### src/rtl/pipe_pkg.sv
// Shared definitions for the pipeline stage registers.
// Includes the skid FSM state encoding and the control value that means "no operation".
package pipe_pkg;

   typedef enum logic [1:0] {
      ST_EMPTY,
      ST_ONE,
      ST_TWO
   } skid_state_t;

   // All-zero control is a bubble in every stage; widen or narrow with a cast at the use site.
   localparam int unsigned CTRL_NOP = '0;

endpackage

### src/rtl/sat_counter.sv
// Saturating up-counter with a synchronous clear that wins over increment.
// Used for the stall and bubble performance counters.
module sat_counter
   import pipe_pkg::*;
#(
   parameter int CNT_W = 16
) (
   input  logic             clk,
   input  logic             reset,
   input  logic             clr,
   input  logic             inc,
   output logic [CNT_W-1:0] count
);

   logic [CNT_W-1:0] count_q;
   logic [CNT_W-1:0] count_d;

   // Hold at all-ones instead of wrapping, so long stalls never read back as small numbers.
   always_comb begin
      count_d = count_q;
      if (clr) begin
         count_d = '0;
      end else if (inc && (count_q != '1)) begin
         count_d = count_q + 1'b1;
      end
   end

   always_ff @(posedge clk or posedge reset) begin
      if (reset) begin
         count_q <= '0;
      end else begin
         count_q <= count_d;
      end
   end

   assign count = count_q;

endmodule

### src/rtl/pipe_stage_skid.sv
// Pipeline stage register with a 2-entry skid buffer and valid/ready handshaking.
// Also provides a synchronous flush-to-bubble and saturating stall/bubble counters.
module pipe_stage_skid
   import pipe_pkg::*;
#(
   parameter int DATA_W              = 64,
   parameter int CTRL_W              = 16,
   parameter bit CLEAR_DATA_ON_FLUSH = 1'b0,
   parameter int CNT_W               = 16
) (
   input  logic              clk,
   input  logic              reset,
   input  logic              flush,
   input  logic              in_valid,
   output logic              in_ready,
   input  logic [DATA_W-1:0] in_data,
   input  logic [CTRL_W-1:0] in_ctrl,
   output logic              out_valid,
   input  logic              out_ready,
   output logic [DATA_W-1:0] out_data,
   output logic [CTRL_W-1:0] out_ctrl,
   input  logic              cnt_clear,
   output logic [CNT_W-1:0]  stall_cnt,
   output logic [CNT_W-1:0]  bubble_cnt
);

   localparam logic [CTRL_W-1:0] NOP = CTRL_W'(CTRL_NOP);

   skid_state_t       state_q, state_d;
   logic              in_ready_q, in_ready_d;
   logic [DATA_W-1:0] main_data_q, main_data_d;
   logic [CTRL_W-1:0] main_ctrl_q, main_ctrl_d;
   logic [DATA_W-1:0] skid_data_q, skid_data_d;
   logic [CTRL_W-1:0] skid_ctrl_q, skid_ctrl_d;
   logic              push;
   logic              pop;

   assign push = in_valid & in_ready_q;
   assign pop  = (state_q != ST_EMPTY) & out_ready;

   // Any slot that is not holding a live entry keeps ctrl at NOP, so out_ctrl is 0 when idle.
   // in_ready is precomputed from the next state, so it comes straight from a flop.
   always_comb begin
      state_d     = state_q;
      main_data_d = main_data_q;
      main_ctrl_d = main_ctrl_q;
      skid_data_d = skid_data_q;
      skid_ctrl_d = skid_ctrl_q;
      if (flush) begin
         state_d     = ST_EMPTY;
         main_ctrl_d = NOP;
         skid_ctrl_d = NOP;
         if (CLEAR_DATA_ON_FLUSH) begin
            main_data_d = '0;
            skid_data_d = '0;
         end
      end else begin
         unique case (state_q)
            ST_EMPTY: begin
               if (push) begin
                  state_d     = ST_ONE;
                  main_data_d = in_data;
                  main_ctrl_d = in_ctrl;
               end
            end
            ST_ONE: begin
               if (push && !pop) begin
                  state_d     = ST_TWO;
                  skid_data_d = in_data;
                  skid_ctrl_d = in_ctrl;
               end else if (push && pop) begin
                  main_data_d = in_data;
                  main_ctrl_d = in_ctrl;
               end else if (pop) begin
                  state_d     = ST_EMPTY;
                  main_ctrl_d = NOP;
               end
            end
            ST_TWO: begin
               if (pop) begin
                  state_d     = ST_ONE;
                  main_data_d = skid_data_q;
                  main_ctrl_d = skid_ctrl_q;
                  skid_ctrl_d = NOP;
               end
            end
            default: begin
               state_d     = ST_EMPTY;
               main_ctrl_d = NOP;
               skid_ctrl_d = NOP;
            end
         endcase
      end
      in_ready_d = (state_d != ST_TWO);
   end

   always_ff @(posedge clk or posedge reset) begin
      if (reset) begin
         state_q     <= ST_EMPTY;
         in_ready_q  <= 1'b1;
         main_data_q <= '0;
         main_ctrl_q <= NOP;
         skid_data_q <= '0;
         skid_ctrl_q <= NOP;
      end else begin
         state_q     <= state_d;
         in_ready_q  <= in_ready_d;
         main_data_q <= main_data_d;
         main_ctrl_q <= main_ctrl_d;
         skid_data_q <= skid_data_d;
         skid_ctrl_q <= skid_ctrl_d;
      end
   end

   assign in_ready  = in_ready_q;
   assign out_valid = (state_q != ST_EMPTY);
   assign out_data  = main_data_q;
   assign out_ctrl  = main_ctrl_q;

   sat_counter #(.CNT_W(CNT_W)) u_stall_cnt (
      .clk   (clk),
      .reset (reset),
      .clr   (cnt_clear),
      .inc   (out_valid & ~out_ready),
      .count (stall_cnt)
   );

   sat_counter #(.CNT_W(CNT_W)) u_bubble_cnt (
      .clk   (clk),
      .reset (reset),
      .clr   (cnt_clear),
      .inc   (~out_valid & out_ready),
      .count (bubble_cnt)
   );

endmodule

### config.mk
export PLATFORM = ihp-sg13g2
export DESIGN_NAME = pipe_stage_skid
export DESIGN_NICKNAME = d
export VERILOG_FILES = /design/src/rtl/pipe_pkg.sv /design/src/rtl/sat_counter.sv /design/src/rtl/pipe_stage_skid.sv
export SDC_FILE = /design/constraint.sdc
export NUM_CORES = 1
export LEC_CHECK = 0
export ABC_AREA = 0
export BUFFER_PORTS_ARGS = -buffer_cell sg13g2_buf_1
export CAP_MARGIN = 15
export CORE_AREA = 25 25 232 235
export DETAILED_ROUTE_END_ITERATION = 8
export DIE_AREA = 0 0 257 260
export SETUP_SLACK_MARGIN = 0.02
export SYNTH_ARGS = -nofsm -noshare
export SYNTH_HDL_FRONTEND = slang
export SYNTH_SLANG_ARGS = --single-unit
### constraint.sdc
create_clock -name clk -period 7 [get_ports clk]
set_clock_uncertainty 0.15 [all_clocks]
set_input_delay 0.35 -clock clk [delete_from_list [all_inputs] [get_ports clk]]
set_output_delay 0.35 -clock clk [all_outputs]
set_load 0.005 [all_outputs]
### ihp-sg13g2_excerpts/config.mk
# From ihp-sg13g2/config.mk (excerpt)
# A value set with ?= is a default, which the design's own settings replace.
export DONT_USE_CELLS += \
sg13g2_lgcp_1 \
sg13g2_sighold \
sg13g2_slgcp_1 \
sg13g2_dfrbp_2
export IO_PLACER_V ?= Metal2
export IO_PLACER_H ?= Metal3
export CORE_MARGIN ?= 17.5
export PLACE_DENSITY ?= 0.65
export MIN_ROUTING_LAYER    ?= Metal2
export MAX_ROUTING_LAYER    ?= Metal5
### ihp-sg13g2_excerpts/tech.lef
# From ihp-sg13g2/lef/sg13g2_tech.lef (excerpt)
LAYER Metal1
  TYPE ROUTING ;
  DIRECTION HORIZONTAL ;
  PITCH 0.42 ;
  WIDTH 0.16 ;
END Metal1
LAYER Metal2
  TYPE ROUTING ;
  DIRECTION VERTICAL ;
  PITCH 0.48 ;
  WIDTH 0.20 ;
END Metal2
LAYER Metal3
  TYPE ROUTING ;
  DIRECTION HORIZONTAL ;
  PITCH 0.42 ;
  WIDTH 0.20 ;
END Metal3
LAYER Metal4
  TYPE ROUTING ;
  DIRECTION VERTICAL ;
  PITCH 0.48 ;
  WIDTH 0.20 ;
END Metal4
LAYER Metal5
  TYPE ROUTING ;
  DIRECTION HORIZONTAL ;
  PITCH 0.42 ;
  WIDTH 0.20 ;
END Metal5
# From ihp-sg13g2/lef/sg13g2_stdcell.lef (excerpt)
SITE CoreSite
  CLASS CORE ;
  SIZE 0.48 BY 3.78 ;
END CoreSite
### ihp-sg13g2_excerpts/setRC.tcl
# From ihp-sg13g2/setRC.tcl (excerpt)
# Resistance in kohm and capacitance in pF, per um of wire. Final timing uses extracted values instead.
set_layer_rc -layer Metal2 -resistance 2.53519E-03 -capacitance 1.69121E-04
set_layer_rc -layer Metal3 -resistance 1.54329E-03 -capacitance 1.82832E-04
set_layer_rc -layer Metal4 -resistance 6.31424E-04 -capacitance 1.66454E-04
set_layer_rc -layer Metal5 -resistance 6.84051E-04 -capacitance 8.57431E-05
set_wire_rc -signal -resistance 2.07259E-03 -capacitance 1.73072E-04
set_wire_rc -clock -resistance 2.48603E-03 -capacitance 1.44812E-04
### ihp-sg13g2_excerpts/cells.lib
/* Parts of the Liberty data used for synthesis and timing (excerpt, values as in the source).
   Cells: for some kinds of gate, the type with the most instances after synthesis (run 1). It also
   covers part of the worst setup path after synthesis (run 1). Some of that path's arcs have their
   delay table, with only the index points near the path's slews and loads. Of an arc's conditions,
   only those that set its delay on the path are kept. Everything else is left out. */
/* ihp-sg13g2/lib/sg13g2_stdcell_typ_1p20V_25C.lib */
library (sg13g2_stdcell_typ_1p20V_25C) {
  delay_model : table_lookup;
  capacitive_load_unit (1,pf);
  leakage_power_unit : "1pW";
  time_unit : "1ns";
  voltage_unit : "1V";
  nom_temperature : 25;
  nom_voltage : 1.2;
  operating_conditions (sg13g2_stdcell_typ_1p20V_25C) {
    process : 1;
    temperature : 25;
    voltage : 1.2;
  }
  lu_table_template (TIMING_DELAY_7x7ds1) {
    variable_1 : input_net_transition;
    variable_2 : total_output_net_capacitance;
  }
  cell (sg13g2_a21oi_1) {
    area : 9.072;
    pin (Y) {
      direction : "output";
      function : "!((A1*A2)+B1)";
      timing () {
        related_pin : "A2";
        timing_sense : negative_unate;
        timing_type : combinational;
        cell_rise (TIMING_DELAY_7x7ds1) {
          index_1 ("0.0186, 0.0966");
          index_2 ("0.001, 0.0234");
          values ( \
            "0.0549455, 0.186451", \
            "0.0831245, 0.219637" \
          );
        }
      }
    }
    pin (A1) {
      direction : "input";
      capacitance : 0.00301392;
      rise_capacitance : 0.00298592;
      fall_capacitance : 0.00304192;
    }
    pin (A2) {
      direction : "input";
      capacitance : 0.00304949;
      rise_capacitance : 0.00309582;
      fall_capacitance : 0.00300316;
    }
    pin (B1) {
      direction : "input";
      capacitance : 0.00287829;
      rise_capacitance : 0.0029488;
      fall_capacitance : 0.00280779;
    }
  }
  cell (sg13g2_buf_16) {
    area : 45.36;
    pin (X) {
      direction : "output";
      function : "A";
      timing () {
        related_pin : "A";
        timing_sense : positive_unate;
        timing_type : combinational;
        cell_rise (TIMING_DELAY_7x7ds1) {
          index_1 ("0.0186, 0.0966");
          index_2 ("0.001, 0.3744");
          values ( \
            "0.0559696, 0.129942", \
            "0.09361, 0.168776" \
          );
        }
      }
    }
    pin (A) {
      direction : "input";
      capacitance : 0.0170499;
      rise_capacitance : 0.0173358;
      fall_capacitance : 0.016764;
    }
  }
  cell (sg13g2_buf_8) {
    area : 23.5872;
    pin (X) {
      direction : "output";
      function : "A";
      timing () {
        related_pin : "A";
        timing_sense : positive_unate;
        timing_type : combinational;
        cell_rise (TIMING_DELAY_7x7ds1) {
          index_1 ("0.0186, 0.0966, 0.174");
          index_2 ("0.001, 0.1872, 0.312");
          values ( \
            "0.0558704, 0.128711, 0.172578", \
            "0.0936785, 0.167695, 0.211413", \
            "0.118276, 0.194256, 0.23788" \
          );
        }
      }
    }
    pin (A) {
      direction : "input";
      capacitance : 0.00856578;
      rise_capacitance : 0.00870885;
      fall_capacitance : 0.00842272;
    }
  }
  cell (sg13g2_dfrbpq_1) {
    area : 48.9888;
    cell_leakage_power : 510.516;
    pin (Q) {
      direction : "output";
      function : "IQ";
    }
    pin (CLK) {
      direction : "input";
      capacitance : 0.00276968;
      rise_capacitance : 0.00296935;
      fall_capacitance : 0.00253673;
    }
    pin (D) {
      direction : "input";
      capacitance : 0.00141962;
      rise_capacitance : 0.00140953;
      fall_capacitance : 0.00142972;
    }
    pin (RESET_B) {
      direction : "input";
      capacitance : 0.00508666;
      rise_capacitance : 0.00509659;
      fall_capacitance : 0.00507838;
    }
    ff (IQ,IQN) {
      clear : "RESET_B'";
      clocked_on : "CLK";
      next_state : "D";
    }
  }
  cell (sg13g2_mux2_1) {
    area : 18.144;
    cell_leakage_power : 246.339;
    pin (X) {
      direction : "output";
      function : "(!S*A0)+(S*A1)";
      timing () {
        related_pin : "S";
        timing_sense : negative_unate;
        timing_type : combinational;
        when : "(A0 * !A1)";
        cell_fall (TIMING_DELAY_7x7ds1) {
          index_1 ("0.0186, 0.0966");
          index_2 ("0.001, 0.0234, 0.039");
          values ( \
            "0.138607, 0.204684, 0.240811", \
            "0.171992, 0.237997, 0.274246" \
          );
        }
      }
    }
    pin (A0) {
      direction : "input";
      capacitance : 0.00278055;
      rise_capacitance : 0.00282301;
      fall_capacitance : 0.00273808;
    }
    pin (A1) {
      direction : "input";
      capacitance : 0.00288461;
      rise_capacitance : 0.0029269;
      fall_capacitance : 0.00284232;
    }
    pin (S) {
      direction : "input";
      capacitance : 0.00505031;
      rise_capacitance : 0.00509659;
      fall_capacitance : 0.00500403;
    }
  }
  cell (sg13g2_nand2b_1) {
    area : 9.072;
    pin (Y) {
      direction : "output";
      function : "!(!A_N*B)";
      timing () {
        related_pin : "A_N";
        timing_sense : positive_unate;
        timing_type : combinational;
        cell_fall (TIMING_DELAY_7x7ds1) {
          index_1 ("0.0186, 0.0966");
          index_2 ("0.001, 0.0234");
          values ( \
            "0.0626503, 0.158686", \
            "0.0948581, 0.191487" \
          );
        }
      }
    }
    pin (A_N) {
      direction : "input";
      capacitance : 0.00224218;
      rise_capacitance : 0.0022721;
      fall_capacitance : 0.00221226;
    }
    pin (B) {
      direction : "input";
      capacitance : 0.00302537;
      rise_capacitance : 0.00314371;
      fall_capacitance : 0.00290704;
    }
  }
  cell (sg13g2_nor2b_1) {
    area : 9.072;
    cell_leakage_power : 130.258;
    pin (Y) {
      direction : "output";
      function : "!(A+!B_N)";
    }
    pin (A) {
      direction : "input";
      capacitance : 0.00292348;
      rise_capacitance : 0.00299738;
      fall_capacitance : 0.00284958;
    }
    pin (B_N) {
      direction : "input";
      capacitance : 0.00226593;
      rise_capacitance : 0.00229613;
      fall_capacitance : 0.00223574;
    }
  }
  cell (sg13g2_o21ai_1) {
    area : 9.072;
    cell_leakage_power : 126.64;
    pin (Y) {
      direction : "output";
      function : "!((A1+A2)*B1)";
    }
    pin (A1) {
      direction : "input";
      capacitance : 0.00337155;
      rise_capacitance : 0.00346418;
      fall_capacitance : 0.00327892;
    }
    pin (A2) {
      direction : "input";
      capacitance : 0.0033406;
      rise_capacitance : 0.00352754;
      fall_capacitance : 0.00315366;
    }
    pin (B1) {
      direction : "input";
      capacitance : 0.00320963;
      rise_capacitance : 0.00329962;
      fall_capacitance : 0.00311964;
    }
  }
}
---- The excerpt's cells in the synthesized netlist (run 1) ----
cells by type
  cell type                      count  area of all instances (um^2)
  mux2_1                         198    3,592.5
  dfrbpq_1                       195    9,552.8
  o21ai_1                        59     535.2
  nor2b_1                        43     390.1
  a21oi_1                        26     235.9
  buf_8                          7      165.1
  nand2b_1                       2      18.1
  buf_16                         1      45.4
  types not in the excerpt (26)  243    2,390.7
  total                          774    16,925.9

---- Worst setup path after synthesis (run 1), arc by arc ----
Ideal clock, no wire load.
launch
  path type ............................... input to register
  input arrival ........................... 0.3500 ns
arcs
  cell type  arc     edges       slew at the input (ns)  fanout  load (pF)  cell delay (ns)  arrival at the output (ns)
  buf_16     A->X    rise->rise  0.0000                  10      0.0293     0.0526           0.4026
  nand3b_1   B->Y    rise->fall  0.0204                  3       0.0078     0.0982           0.5008
  nand2b_1   A_N->Y  fall->fall  0.0911                  1       0.0030     0.1012           0.6020
  a21oi_1    A2->Y   fall->rise  0.0354                  1       0.0039     0.0779           0.6800
  buf_4      A->X    rise->rise  0.0603                  10      0.0726     0.1521           0.8321
  buf_8      A->X    rise->rise  0.0877                  10      0.0510     0.1092           0.9413
  mux2_1     S->X    rise->fall  0.0412                  1       0.0014     0.1496           1.0908
end of the path
  arrival time ............................ 1.0908 ns
  data required time ...................... 6.7282 ns
  path slack .............................. 5.6374 ns

==> results of run 1 <==
[metal layers]
metal	up-vias	routed length, µm
Metal1	3564	-
Metal2	3221	18300
Metal3	105	15500
Metal4	0	633
Metal5	-	0
[worst register-to-register path, stage delays in order, from the launching register on]
cell and delay [ns]:
sg13g2_dfrbpq_1 0.23, sg13g2_buf_1 0.17, sg13g2_nand4_1 0.34, sg13g2_buf_1 0.24
sg13g2_buf_1 0.20, sg13g2_buf_1 0.21, sg13g2_buf_1 0.22, sg13g2_buf_1 0.23
sg13g2_mux2_1 0.18
[logic make-up (layout without fill, tap and decap cells)]
kind of cell,Yosys count,in the layout,share of synthesized area [%]
AO/OA/AOI/OAI,111,111,6.36
buffers and inverters,98,423,5.74
flip-flops,195,195,56.4
multiplexers,198,198,21.2
AND/OR/NAND/NOR,172,172,10.2
[cells in the mapped netlist (4+ instances only)]
cell type / count
sg13g2_o21ai_1: 59
sg13g2_inv_1: 34
sg13g2_a21o_1: 5
sg13g2_nand3_1: 13
sg13g2_nor2_1: 15
sg13g2_mux2_1: 198
sg13g2_and3_1: 5
sg13g2_nor3_1: 15
sg13g2_nor2b_1: 43
sg13g2_nand4_1: 29
sg13g2_buf_8: 7
sg13g2_buf_4: 20
sg13g2_a21oi_1: 26
sg13g2_or3_1: 5
sg13g2_buf_2: 11
sg13g2_nand2_1: 12
sg13g2_dfrbpq_1: 195
sg13g2_buf_1: 23
sg13g2_nor4_1: 4
sg13g2_a22oi_1: 17
sg13g2_and4_1: 9
sg13g2_and2_1: 6
[through the flow]
step           power (mW)  instance area (µm²)  utilization [%]  hold WS [ns]
2_1_floorplan        2.03                16900                -         0.128
3_3_place_gp         2.13                18300             42.6         0.140
3_5_place_dp         2.14                18300             42.6         0.142
4_1_cts              3.18                19800             46.2       0.00279
5_1_grt              3.28                20500             47.8       0.00626
6_report             3.16                20500             47.8        0.0368
[cell type report]
class                   count  area, µm²
fillers                  2395      22400
flip-flops and latches    195       9550
multi-input cells         481       6400
repair buffers            335       2830
clock buffers              49       1500
inverters                  36        203
clock inverters             3       16.3
[power breakdown]
| part | internal (mW) | switching, mW |
|---|---|---|
| combinational | 0.175 | 0.125 |
| clock | 0.680 | 0.347 |
| sequential | 1.77 | 0.0685 |
[state kept, by name, summed over array words and instances, names as in the netlist]
signal,cells
u_bubble_cnt.count,16
u_stall_cnt.count,16
out_data,64
skid_data_q,64
state_q,2
out_ctrl,16
in_ready,1
skid_ctrl_q,16
[final timing paths]
check / slack [ns] / start / endpoint / cells after the start
setup / recovery: 4.70 / state_q[0] / skid_data_q[37] / 8
hold / removal: 0.04 / in_data[36] / skid_data_q[36] / 2
setup reg to reg: 4.70 / state_q[0] / skid_data_q[37] / 8
hold reg to reg: 0.15 / skid_ctrl_q[4] / skid_ctrl_q[4] / 2
max in group asynchronous: 5.33 / reset / skid_data_q[23] / 7
min in group asynchronous: 0.17 / reset / skid_data_q[48] / 2
==> results by stage, run 1 <==
Run status:
- The run finished, with violations left.
- The checks that failed: max-fanout violations.

Route:
- The detail-routed net length per standard cell is 31.4 µm.
- The first detailed-routing pass took 4 iterations.
- Using the TritonRoute via totals, the vias-per-cell ratio works out to 6.27.
- In the routed design, unresolved DRC markers number 0.
- For this block, the routed nets add up to around 34000 µm of wire.
- The detailed router's first-iteration violation count is 376.
- Once detail routing completed, the nets flagged for antenna violations numbered 0.
- Across all layers, the routed design uses 6890 vias.

Global routing:
- Metal2 is the most crowded layer.
- Entering global routing, the biggest net connects 17 pins.
- The Metal3 demand-to-capacity share in global routing is 10.9%.
- In the global route stage, Metal2 resource usage came out at between 10% and 20%.
- The Metal4 demand-to-capacity share in global routing is less than 1%.
- The number of antenna violations at the first check in global routing is 0.
- The via count of the first global-routing pass is 7255.
- The total overflow left after global routing is 0.
- The all-layer global routing usage is 6.75%.
- The global-route wire length before repair is 52300 µm.

CTS:
- The hold-fix buffer count after cts is 3.
- CTS placed an instance of sg13g2_buf_8 at the clock tree root.
- The source-to-sink clock delay at the later pin of the worst-skew pair is approximately 0.38 ns.
- Gates resized during post-CTS repair numbered 0.
- The post-CTS repair timing setup buffer count is 0.
- The clock net in this run drives a total of 195 sinks.
- The clock tree synthesis step divided the H-tree into 5 levels.
- The CTS tree is done.
- Clock tree synthesis inserted a total of 49 buffers.
- The maximum root-to-sink buffer count is 3.
- After clock tree synthesis, the clock-pin slew on the worst setup and hold paths is 0.03 ns.

Placement:
- During placement, the flow inserted port buffers numbering 199.
- At the end of routability-driven placement, the weighted congestion stood at 0.534.
- The number of cells in the design after placement is 1003.
- The worst setup timing slack at the placement stage is 4.40 ns.
- The post-DP HPWL is between 20000 and 30000 µm.

Critical path:
- The endpoint type of the worst setup path is a flip-flop.
- Along the worst path, the maximum fanout reaches 8.
- The required arrival time at the worst endpoint is a little over 7 ns.
- Traced cell by cell, the critical path runs through buf_1 > nand4_1 > buf_1 > buf_1 > buf_1 > buf_1 > buf_1 > mux2_1.
- Together, buffers and inverters on the worst path number 6.
- The cell that appears most often on the critical path is sg13g2_buf_1.
- The cell type of the slowest stage on the worst timing path is sg13g2_nand4_1.
- The largest delay contributor family on the critical path is buffers and inverters.
- The critical path is of the flip-flop to flip-flop type.
- The worst setup path is launched from a flip-flop.
- The critical path arrival is between 2 and 2.5 ns.
- On the worst path, the slowest cell contributes a delay of 0.34 ns.

Logic synthesis:
- Among all flip-flop cells after synthesis, the most frequent one is sg13g2_dfrbpq_1.
- The synthesized netlist net count is 860.
- The synthesized cell area is ~17000 µm².
- Synthesis handed over a netlist of 774 instances.
- In this run the biggest area consumer among cell types represents 56.4% of the synthesized area.
- The share of the yosys chip area belonging to registers is 56.4%.
- Summed over all instances, the cell type with the most area after synthesis is sg13g2_dfrbpq_1.
- The per-instance average area after synthesis is 21.9 µm².
- Sorting the synthesized cells by area gives the leading types as sg13g2_dfrbpq_1 (56%), sg13g2_mux2_1 (21%), sg13g2_o21ai_1 (3.2%).
- Synthesis inferred around 200 register bits.
- In this run, distinct cell masters in the synthesized netlist total 34.
- The warning count from the yosys run is 1.

Cells and area:
- The number of antenna diodes in the final layout is 0.
- Compared with the post-synthesis result, the final layout area differs by 21.2%.
- Once layout is complete, the cells apart from fillers number 1099.
- The leading cell type in the layout, fill and taps excluded is sg13g2_buf_1.
- The library cells used most frequently in the layout, excluding fill and tap cells, are sg13g2_buf_1 (291), sg13g2_mux2_1 (198), sg13g2_dfrbpq_1 (195).
- In the final design database the tool counted 1184 nets.
- The post-route netlist has 5.46% of its cells at a drive strength greater than 1.

STA:
- The number of max-fanout violations in the final report is 1.
- The count of final hold-check violations was 0.
- The ratio of final minimum period to clock period is 32.8%.
- The routed design could run at a clock period as short as 2.30 ns.
- The summed negative setup slack over all endpoints is 0 ns.
- The final count of pins violating max slew is 0.
- The highest attainable clock frequency is 436 MHz.
- Headroom to the max-slew limit came out at 85.7%.
- The setup-violating endpoint count in the final report is 0.
- For the pin with the worst max-slew slack, the measured transition is 0.359 ns.
- Setup repair after global routing left no endpoint under its margin.
- The final worst setup slack is 4.70 ns.

Floorplanning:
- The floorplan has 55 rows.
- The die covers approximately 67000 µm².
- The area of the placeable core is 42900 µm².
- During tapcell insertion the tool placed 0 well taps.
- The die is 260 µm tall.
- The total I/O pin count is 200.
- The initial core utilization is 39.4%.
- The die is 257 µm wide.

Min path:
- The path class of the lowest-slack min-delay path is input port to flip-flop.

Pwr:
- The total leakage power is 1550 nW.
- IR analysis of the VDD net gives a maximum drop of 0.00231 V.
- The power density over the cells is 154 nW/µm².

Flow run:
- The tool flagged a number of max-cap violations equal to 0.
Note: power is estimated with default switching activity, not from simulation.
==> run 2: changes to the inputs <==
==> constraint.sdc (replaced) <==
create_clock -name clk -period 2.31 [get_ports clk]
set_clock_uncertainty 0.15 [all_clocks]
set_input_delay 0.1155 -clock clk [delete_from_list [all_inputs] [get_ports clk]]
set_output_delay 0.1155 -clock clk [all_outputs]
set_load 0.005 [all_outputs]
==> run 2 against run 1 <==
Net effect:
- the flow still finishes with violations (max-fanout violations)
- critical path depth fell by 1
- final area rose by 3.7%
- critical path type unchanged
- highest routed layer unchanged
- clock-buffer cell count did not move
==> results by stage, run 2 (synthesized netlist as in run 1, its figures left out) <==
Cells and area:
- The fraction of final layout cells sized beyond drive strength 1 is 5.83% (was 5.46%).
- The final cell count without fillers came to 1150 (was 1099).
- The summed area of non-filler cells in the final layout is 21300 µm² (was 20500 µm²).
- The net count of the finished layout is 1235 (was 1184).
- Leading cell types in the layout, fill and taps excluded: sg13g2_buf_1 (296), sg13g2_mux2_1 (198), sg13g2_dfrbpq_1 (195) (was sg13g2_buf_1 (291), sg13g2_mux2_1 (198), sg13g2_dfrbpq_1 (195)).
- The count of antenna diodes in the layout came to 0 (unchanged).
- The synthesis-to-layout area growth came to 25.7% (was 21.2%).
- The final-layout fill cell count is 2323 (was 2395).
- The leading cell type in the layout, fill and taps excluded is sg13g2_buf_1 (unchanged).

Floorplanning:
- The height of the die is 260 µm (unchanged).
- The total die area is 66800 µm² (unchanged).
- The chip width is 257 µm (unchanged).
- The initial core utilization is 39.4% (unchanged).
- The total number of tap cells came to 0 (unchanged).
- The area of the placeable core is 42900 µm² (unchanged).
- The total I/O pin count is 200 (unchanged).
- The floorplan row count is 55 (unchanged).

Pwr:
- The maximum resistive drop on vdd is 0.00499 V (was 0.00231 V).
- The net switching share of the total power was 17.0% (was 17.1%).
- The portion of total power attributed to combinational logic came to 10.0% (was 9.5%).
- The total power came to 9.63 mW (was 3.16 mW).
- The sequential share of power is 57.7% (was 58.0%).
- The power density over the cells is 453 nW/µm² (was 154 nW/µm²).
- The internal power is 7.99 mW (was 2.62 mW).
- The clock network fraction of total power is 32.2% (was 32.5%).
- The reported net switching power is 1.64 mW (was 0.541 mW).
- The total leakage power was 1520 nW (was 1550 nW).

Route:
- The amount of wire on Metal4 after detailed routing is 429 µm (was 633 µm).
- The detailed router's first-iteration violation count is 299 (was 376).
- The sum of routed wire segments on Metal2 came to 18700 µm (was 18300 µm).
- The post-detailed-route via-to-cell ratio is 6.01 (was 6.27).
- The detailed-routed wire length on Metal3 came to 16000 µm (was 15500 µm).
- The remaining routing DRC violations is 0 (unchanged).
- The total iterations of the first detailed-routing run is 4 (unchanged).
- The via total after detailed routing is 6909 (was 6890).
- The count of nets left with antenna violations after detail routing was 0 (unchanged).
- The total detailed-routing wirelength is 35200 µm (was 34500 µm).
- The detail-routed net length per standard cell was 30.6 µm (was 31.4 µm).

Global routing:
- The maximum number of pins on one net before global-route repair was 17 (unchanged).
- The sum of overflow across all layers after global routing was 0 (unchanged).
- The all-layer global routing usage is 7.01% (was 6.75%).
- The global-route wire length before repair is 54400 µm (was 52300 µm).
- The number of antenna violations at the first check in global routing is 0 (unchanged).
- The via count of the first global-routing pass was 7525 (was 7255).

STA:
- The final count of pins violating max slew is 0 (unchanged).
- The highest attainable clock frequency is 594 MHz (was 436 MHz).
- The smallest hold slack is 0.0396 ns (was 0.0368 ns).
- The setup-violating endpoint count in the final report is 0 (unchanged).
- The summed negative setup slack over all endpoints is 0 ns (unchanged).
- The ratio of final minimum period to clock period is 72.9% (was 32.8%).
- The max-slew headroom at the worst pin was 88.4% (was 85.7%).
- Setup repair after global routing missed its margin: false (unchanged).
- The number of max-fanout violations in the final report is 1 (unchanged).
- The slew at the pin closest to its max-slew limit is 0.291 ns (was 0.359 ns).
- The count of final hold-check violations is 0 (unchanged).
- The minimum period implied by the final worst setup slack came to 1.68 ns (was 2.30 ns).

Min path:
- The terminating pin of the worst hold path is skid_ctrl_q[13] (was skid_data_q[36]).
- The start point of the worst hold path is in_valid (was in_data[36]).
- The hold path depth is 5 (was 2).
- The path class of the lowest-slack min-delay path was input port to flip-flop (unchanged).

Critical path:
- Chain of cells forming the critical path: buf_1 > nor2_1 > nand4_1 > buf_2 > buf_2 > buf_1 > mux2_1 (was buf_1 > nand4_1 > buf_1 > buf_1 > buf_1 > buf_1 > buf_1 > mux2_1).
- The required arrival time at the worst endpoint is 2.41 ns (was 7.10 ns).
- The kind of critical path was flip-flop to flip-flop (unchanged).
- The sort of element at the start of the critical path was a flip-flop (unchanged).
- The endpoint type of the worst setup path is a flip-flop (unchanged).
- The cell type of the slowest stage on the worst timing path is sg13g2_nand4_1 (unchanged).
- The worst stage delay on the critical path was 0.23 ns (was 0.34 ns).
- The largest fanout of any net on the critical path came to 8 (unchanged).
- The critical path arrival was 1.78 ns (was 2.40 ns).
- The capture point of the worst reg-to-reg path is skid_data_q[61] (was skid_data_q[37]).
- The setup slack of the most critical reg-to-reg path was 0.63 ns (was 4.70 ns).
- The worst reg2reg path startpoint is state_q[1] (was state_q[0]).
- The number of cells on the worst reg-to-reg path is 7 (was 8).

Placement:
- The weighted congestion reported at the end of routability-driven placement is 0.546 (was 0.534).
- The post-detailed-placement cell area is 18400 µm² (was 18300 µm²).
- The post-DP HPWL came to 27200 µm (was 26800 µm).
- The number of port buffers is 199 (unchanged).
- The number of cells in the design after placement is 1014 (was 1003).

CTS:
- The post-CTS repair timing setup buffer count was 0 (unchanged).
- The CTS tree is done (unchanged).
- The H-tree depth reported by CTS is 5 (unchanged).
- The maximum root-to-sink buffer count is 3 (unchanged).
- The clock root buffer master is sg13g2_buf_8 (unchanged).
- The clock-pin slew on the worst setup and hold paths is 0.03 ns (about the same).
- The source-to-sink clock delay at the later pin of the worst-skew pair is 0.37 ns (was 0.38 ns).
- The total clock buffers created by CTS is 49 (unchanged).
- The total clock sinks was 195 (unchanged).

Flow run:
- The number of maximum-capacitance violations is 0 (unchanged).

Run status:
- Violations in the final reports: max-fanout violations (unchanged).
- Run status: complete, but fails checks (unchanged).
-- run 2: how the worst max path moves through the flow --
stage | start | to | slack, ns | cells past startpoint
2_1_floorplan | reset | in_ready | 0.16 | 1
5_1_grt | state_q[1] | skid_data_q[61] | 0.49 | 7
6_report | state_q[1] | skid_data_q[61] | 0.63 | 7
3_3_place_gp | state_q[1] | skid_data_q[34] | 0.66 | 6
4_1_cts | state_q[1] | skid_data_q[61] | 0.58 | 7
3_5_place_dp | state_q[1] | skid_data_q[61] | 0.59 | 7
-- run 2: final cells by class --
cell class,instances,area (µm²),share of cell area (%)
inverters,36,205,0.964
repair buffers,386,3590,16.9
clock inverters,3,16.3,0.0768
flip-flops and latches,195,9550,44.9
multi-input cells,481,6400,30.1
clock buffers,49,1500,7.07
-- run 2: critical path: cells and delay by family (launching register included) --
family,cells,cell delay [ns]
muxes,1,0.17
and+or+nand+nor,2,0.34
DFF,1,0.21
buffers and inverters,4,0.69
-- run 2: power by group through the flow --
stage	sequential, mW	clock [mW]	combinational, mW
2_1_floorplan	5.56	0	0.571
3_3_place_gp	5.60	0	0.876
3_5_place_dp	5.60	0	0.888
4_1_cts	5.57	3.16	0.982
5_1_grt	5.61	3.32	1.06
6_report	5.56	3.11	0.964
-- run 2: per-layer routing --
layer   track usage (%)  up-vias  part of all wire (%)
Metal1                -     3672                     -
Metal2             17.0     3155                    53
Metal3             11.4       82                    46
Metal4            0.109        0                   1.2
Metal5                0        -                     0
-- run 2: per-stage QoR --
| step | worst slack, ns | utilization [%] |
|---|---|---|
| after floorplan | 0.157 | - |
| after global placement | 0.665 | 42.8 |
| after detailed placement | 0.587 | 42.8 |
| after CTS | 0.584 | 49.6 |
| after global routing | 0.495 | 49.6 |
| final | 0.626 | 49.6 |
-- run 2: repair_timing --
action,CTS,global route
resized for setup,0,0
hold buffers,84,0
hold endpoints to repair,178,0
==> run 3: changes to the inputs <==
==> constraint.sdc (replaced) <==
create_clock -name clk -period 1.72 [get_ports clk]
set_clock_uncertainty 0.15 [all_clocks]
set_input_delay 0.086 -clock clk [delete_from_list [all_inputs] [get_ports clk]]
set_output_delay 0.086 -clock clk [all_outputs]
set_load 0.005 [all_outputs]
==> run 3 against run 2 <==
Net effect:
- the flow still finishes with violations (max-fanout violations)
- sequential cell count unchanged
- first-iteration DRC count up 12%
- die area unchanged
- clock power up 33%
- maximum frequency up 8.3%
- final area up 1.3%
- critical path depth unchanged
- core utilization up 0.63 points
- combinational power up 37%
- final cell count up 0.78%
- total power up 34%
- highest routed layer unchanged
==> results by stage, run 3 (synthesized netlist as in run 1, its figures left out) <==
Run status:
- Run status: complete, but fails checks (unchanged).
- Violations in the final reports: max-fanout violations (unchanged).

CTS:
- The post-CTS resize count is 0 (unchanged).
- The hold-fix buffer count after cts is 84 (unchanged).
- The clock-pin slew on the worst setup and hold paths came to 0.03 ns (about the same).
- The H-tree depth reported by CTS was 5 (unchanged).
- The source-to-sink clock delay at the later pin of the worst-skew pair is 0.37 ns (about the same).
- The post-CTS repair timing setup buffer count came to 0 (unchanged).
- The clock root buffer master is sg13g2_buf_8 (unchanged).
- The total clock buffers created by CTS came to 49 (unchanged).
- The maximum root-to-sink buffer count is 3 (unchanged).
- The total clock sinks is 195 (unchanged).
- The CTS tree is done (unchanged).

Floorplanning:
- The initial core utilization is 39.4% (unchanged).
- The total number of tap cells is 0 (unchanged).
- The total die area is 66800 µm² (unchanged).
- The floorplan row count was 55 (unchanged).
- The total I/O pin count was 200 (unchanged).
- The height of the die was 260 µm (unchanged).
- The chip width is 257 µm (unchanged).
- The area of the placeable core was 42900 µm² (unchanged).

Global routing:
- The maximum number of pins on one net before global-route repair is 17 (unchanged).
- The global-route wire length before repair is 55700 µm (was 54400 µm).
- The sum of overflow across all layers after global routing is 0 (unchanged).
- The via count of the first global-routing pass came to 7737 (was 7525).
- The all-layer global routing usage is 7.16% (was 7.01%).
- The number of antenna violations at the first check in global routing is 0 (unchanged).

Pwr:
- The maximum resistive drop on vdd is 0.00755 V (was 0.00499 V).
- The total leakage power came to 1500 nW (was 1520 nW).
- The power density over the cells is 601 nW/µm² (was 453 nW/µm²).

Placement:
- The number of port buffers is 199 (unchanged).
- The weighted congestion reported at the end of routability-driven placement is 0.524 (was 0.546).
- The post-DP HPWL is 28000 µm (was 27200 µm).

STA:
- The number of max-fanout violations in the final report was 1 (unchanged).
- The count of final hold-check violations was 0 (unchanged).
- The summed negative setup slack over all endpoints was 0 ns (unchanged).
- The max-slew headroom at the worst pin is 86.1% (was 88.4%).
- The minimum period implied by the final worst setup slack came to 1.55 ns (was 1.68 ns).
- The setup-violating endpoint count in the final report is 0 (unchanged).
- The slew at the pin closest to its max-slew limit is 0.349 ns (was 0.291 ns).
- The final count of pins violating max slew is 0 (unchanged).
- The highest attainable clock frequency was 643 MHz (was 594 MHz).
- The ratio of final minimum period to clock period is 90.4% (was 72.9%).
- Setup repair after global routing missed its margin: false (unchanged).
- The smallest hold slack was 0.0434 ns (was 0.0396 ns).

Critical path:
- The kind of critical path is flip-flop to flip-flop (unchanged).
- The endpoint type of the worst setup path is a flip-flop (unchanged).
- The sort of element at the start of the critical path is a flip-flop (unchanged).
- The required arrival time at the worst endpoint is 1.82 ns (was 2.41 ns).
- The critical path arrival came to 1.65 ns (was 1.78 ns).
- The largest fanout of any net on the critical path is 7 (was 8).

Cells and area:
- The final-layout fill cell count was 2358 (was 2323).
- The register cell area after layout is 9550 µm² (unchanged).
- The combined area of the multi-input logic cells came to 6400 µm² (unchanged).
- Leading cell types in the layout, fill and taps excluded: sg13g2_buf_1 (283), sg13g2_mux2_1 (198), sg13g2_dfrbpq_1 (195) (was sg13g2_buf_1 (296), sg13g2_mux2_1 (198), sg13g2_dfrbpq_1 (195)).
- The fraction of final layout cells sized beyond drive strength 1 is 7.68% (was 5.83%).
- The count of antenna diodes in the layout is 0 (unchanged).
- The synthesis-to-layout area growth is 27.3% (was 25.7%).
- The net count of the finished layout was 1244 (was 1235).
- The leading cell type in the layout, fill and taps excluded is sg13g2_buf_1 (unchanged).

Route:
- The remaining routing DRC violations is 0 (unchanged).
- The total iterations of the first detailed-routing run was 5 (was 4).
- The count of nets left with antenna violations after detail routing came to 0 (unchanged).
- The detailed-routed wire length on Metal3 came to 15700 µm (was 16000 µm).
- The post-detailed-route via-to-cell ratio came to 6.11 (was 6.01).
- The sum of routed wire segments on Metal2 is 20000 µm (was 18700 µm).
- The via total after detailed routing is 7076 (was 6909).
- The detail-routed net length per standard cell is 31.0 µm (was 30.6 µm).
- The total detailed-routing wirelength came to 36000 µm (was 35200 µm).
- The detailed router's first-iteration violation count is 334 (was 299).
- The amount of wire on Metal4 after detailed routing is 336 µm (was 429 µm).

Min path:
- The path class of the lowest-slack min-delay path was input port to flip-flop (unchanged).

Flow run:
- The number of maximum-capacitance violations is 0 (unchanged).
-- run 3: cell types whose count changed in the layout (fill, tap and decap cells not counted) --
cell | previous run | this run
sg13g2_inv_2 | 2 | 1
sg13g2_inv_4 | 1 | 2
sg13g2_buf_4 | 0 | 3
sg13g2_buf_2 | 5 | 14
sg13g2_buf_8 | 34 | 44
sg13g2_buf_1 | 296 | 283
-- run 3: layer usage --
metal   vias up  part of all wire, %  track usage (%)
Metal3       77                   44             11.3
Metal2     3300                   55             18.0
Metal5        -                    0                0
Metal4        0                 0.93                0
Metal1     3699                    -                -
-- run 3: worst max-delay path, cell delays in order (launching register included) --
cell	delay, ns
sg13g2_dfrbpq_1	0.24
sg13g2_nor2_2	0.15
sg13g2_a22oi_1	0.15
sg13g2_a21oi_1	0.15
sg13g2_buf_8	0.12
sg13g2_buf_4	0.12
sg13g2_buf_1	0.16
sg13g2_mux2_1	0.20
-- run 3: final cells by class --
cell class                 instances  share of cell area (%)
sequential                       195                    44.3
multi-input combinational        481                    29.7
timing repair buffer             395                    17.9
clock buffer                      49                    6.98
inverter                          36                   0.969
clock inverter                     3                  0.0758
-- run 3: through the flow --
step | total power [mW] | setup WS [ns] | area [µm²] | cells | utilization [%]
floorplan | 8.22 | 0.421 | 16900 | 774 | -
global placement | 8.72 | 0.249 | 18600 | 1023 | 43.5
detailed placement | 8.75 | 0.172 | 18600 | 1023 | 43.5
CTS | 13.0 | 0.177 | 21500 | 1159 | 50.2
global route | 13.4 | 0.0791 | 21500 | 1159 | 50.2
finish | 12.9 | 0.165 | 21500 | 1159 | 50.2
-- run 3: final timing paths --
| path | startpoint | end | slack [ns] | depth (start not counted) |
|---|---|---|---|---|
| worst max-delay path | state_q[1] | out_data[8] | 0.17 | 7 |
| worst max register to register | state_q[1] | out_data[8] | 0.17 | 7 |
| worst min-delay path | out_ready | state_q[1] | 0.04 | 5 |
| max in group asynchronous | reset | out_data[11] | 0.65 | 6 |
| min in group asynchronous | reset | u_stall_cnt.count[1] | 0.28 | 4 |
| worst min register to register | skid_ctrl_q[3] | skid_ctrl_q[3] | 0.15 | 2 |
-- run 3: power by group --
group	internal [mW]	switching, mW
combinational	0.791	0.531
clock	2.76	1.37
sequential	7.19	0.284
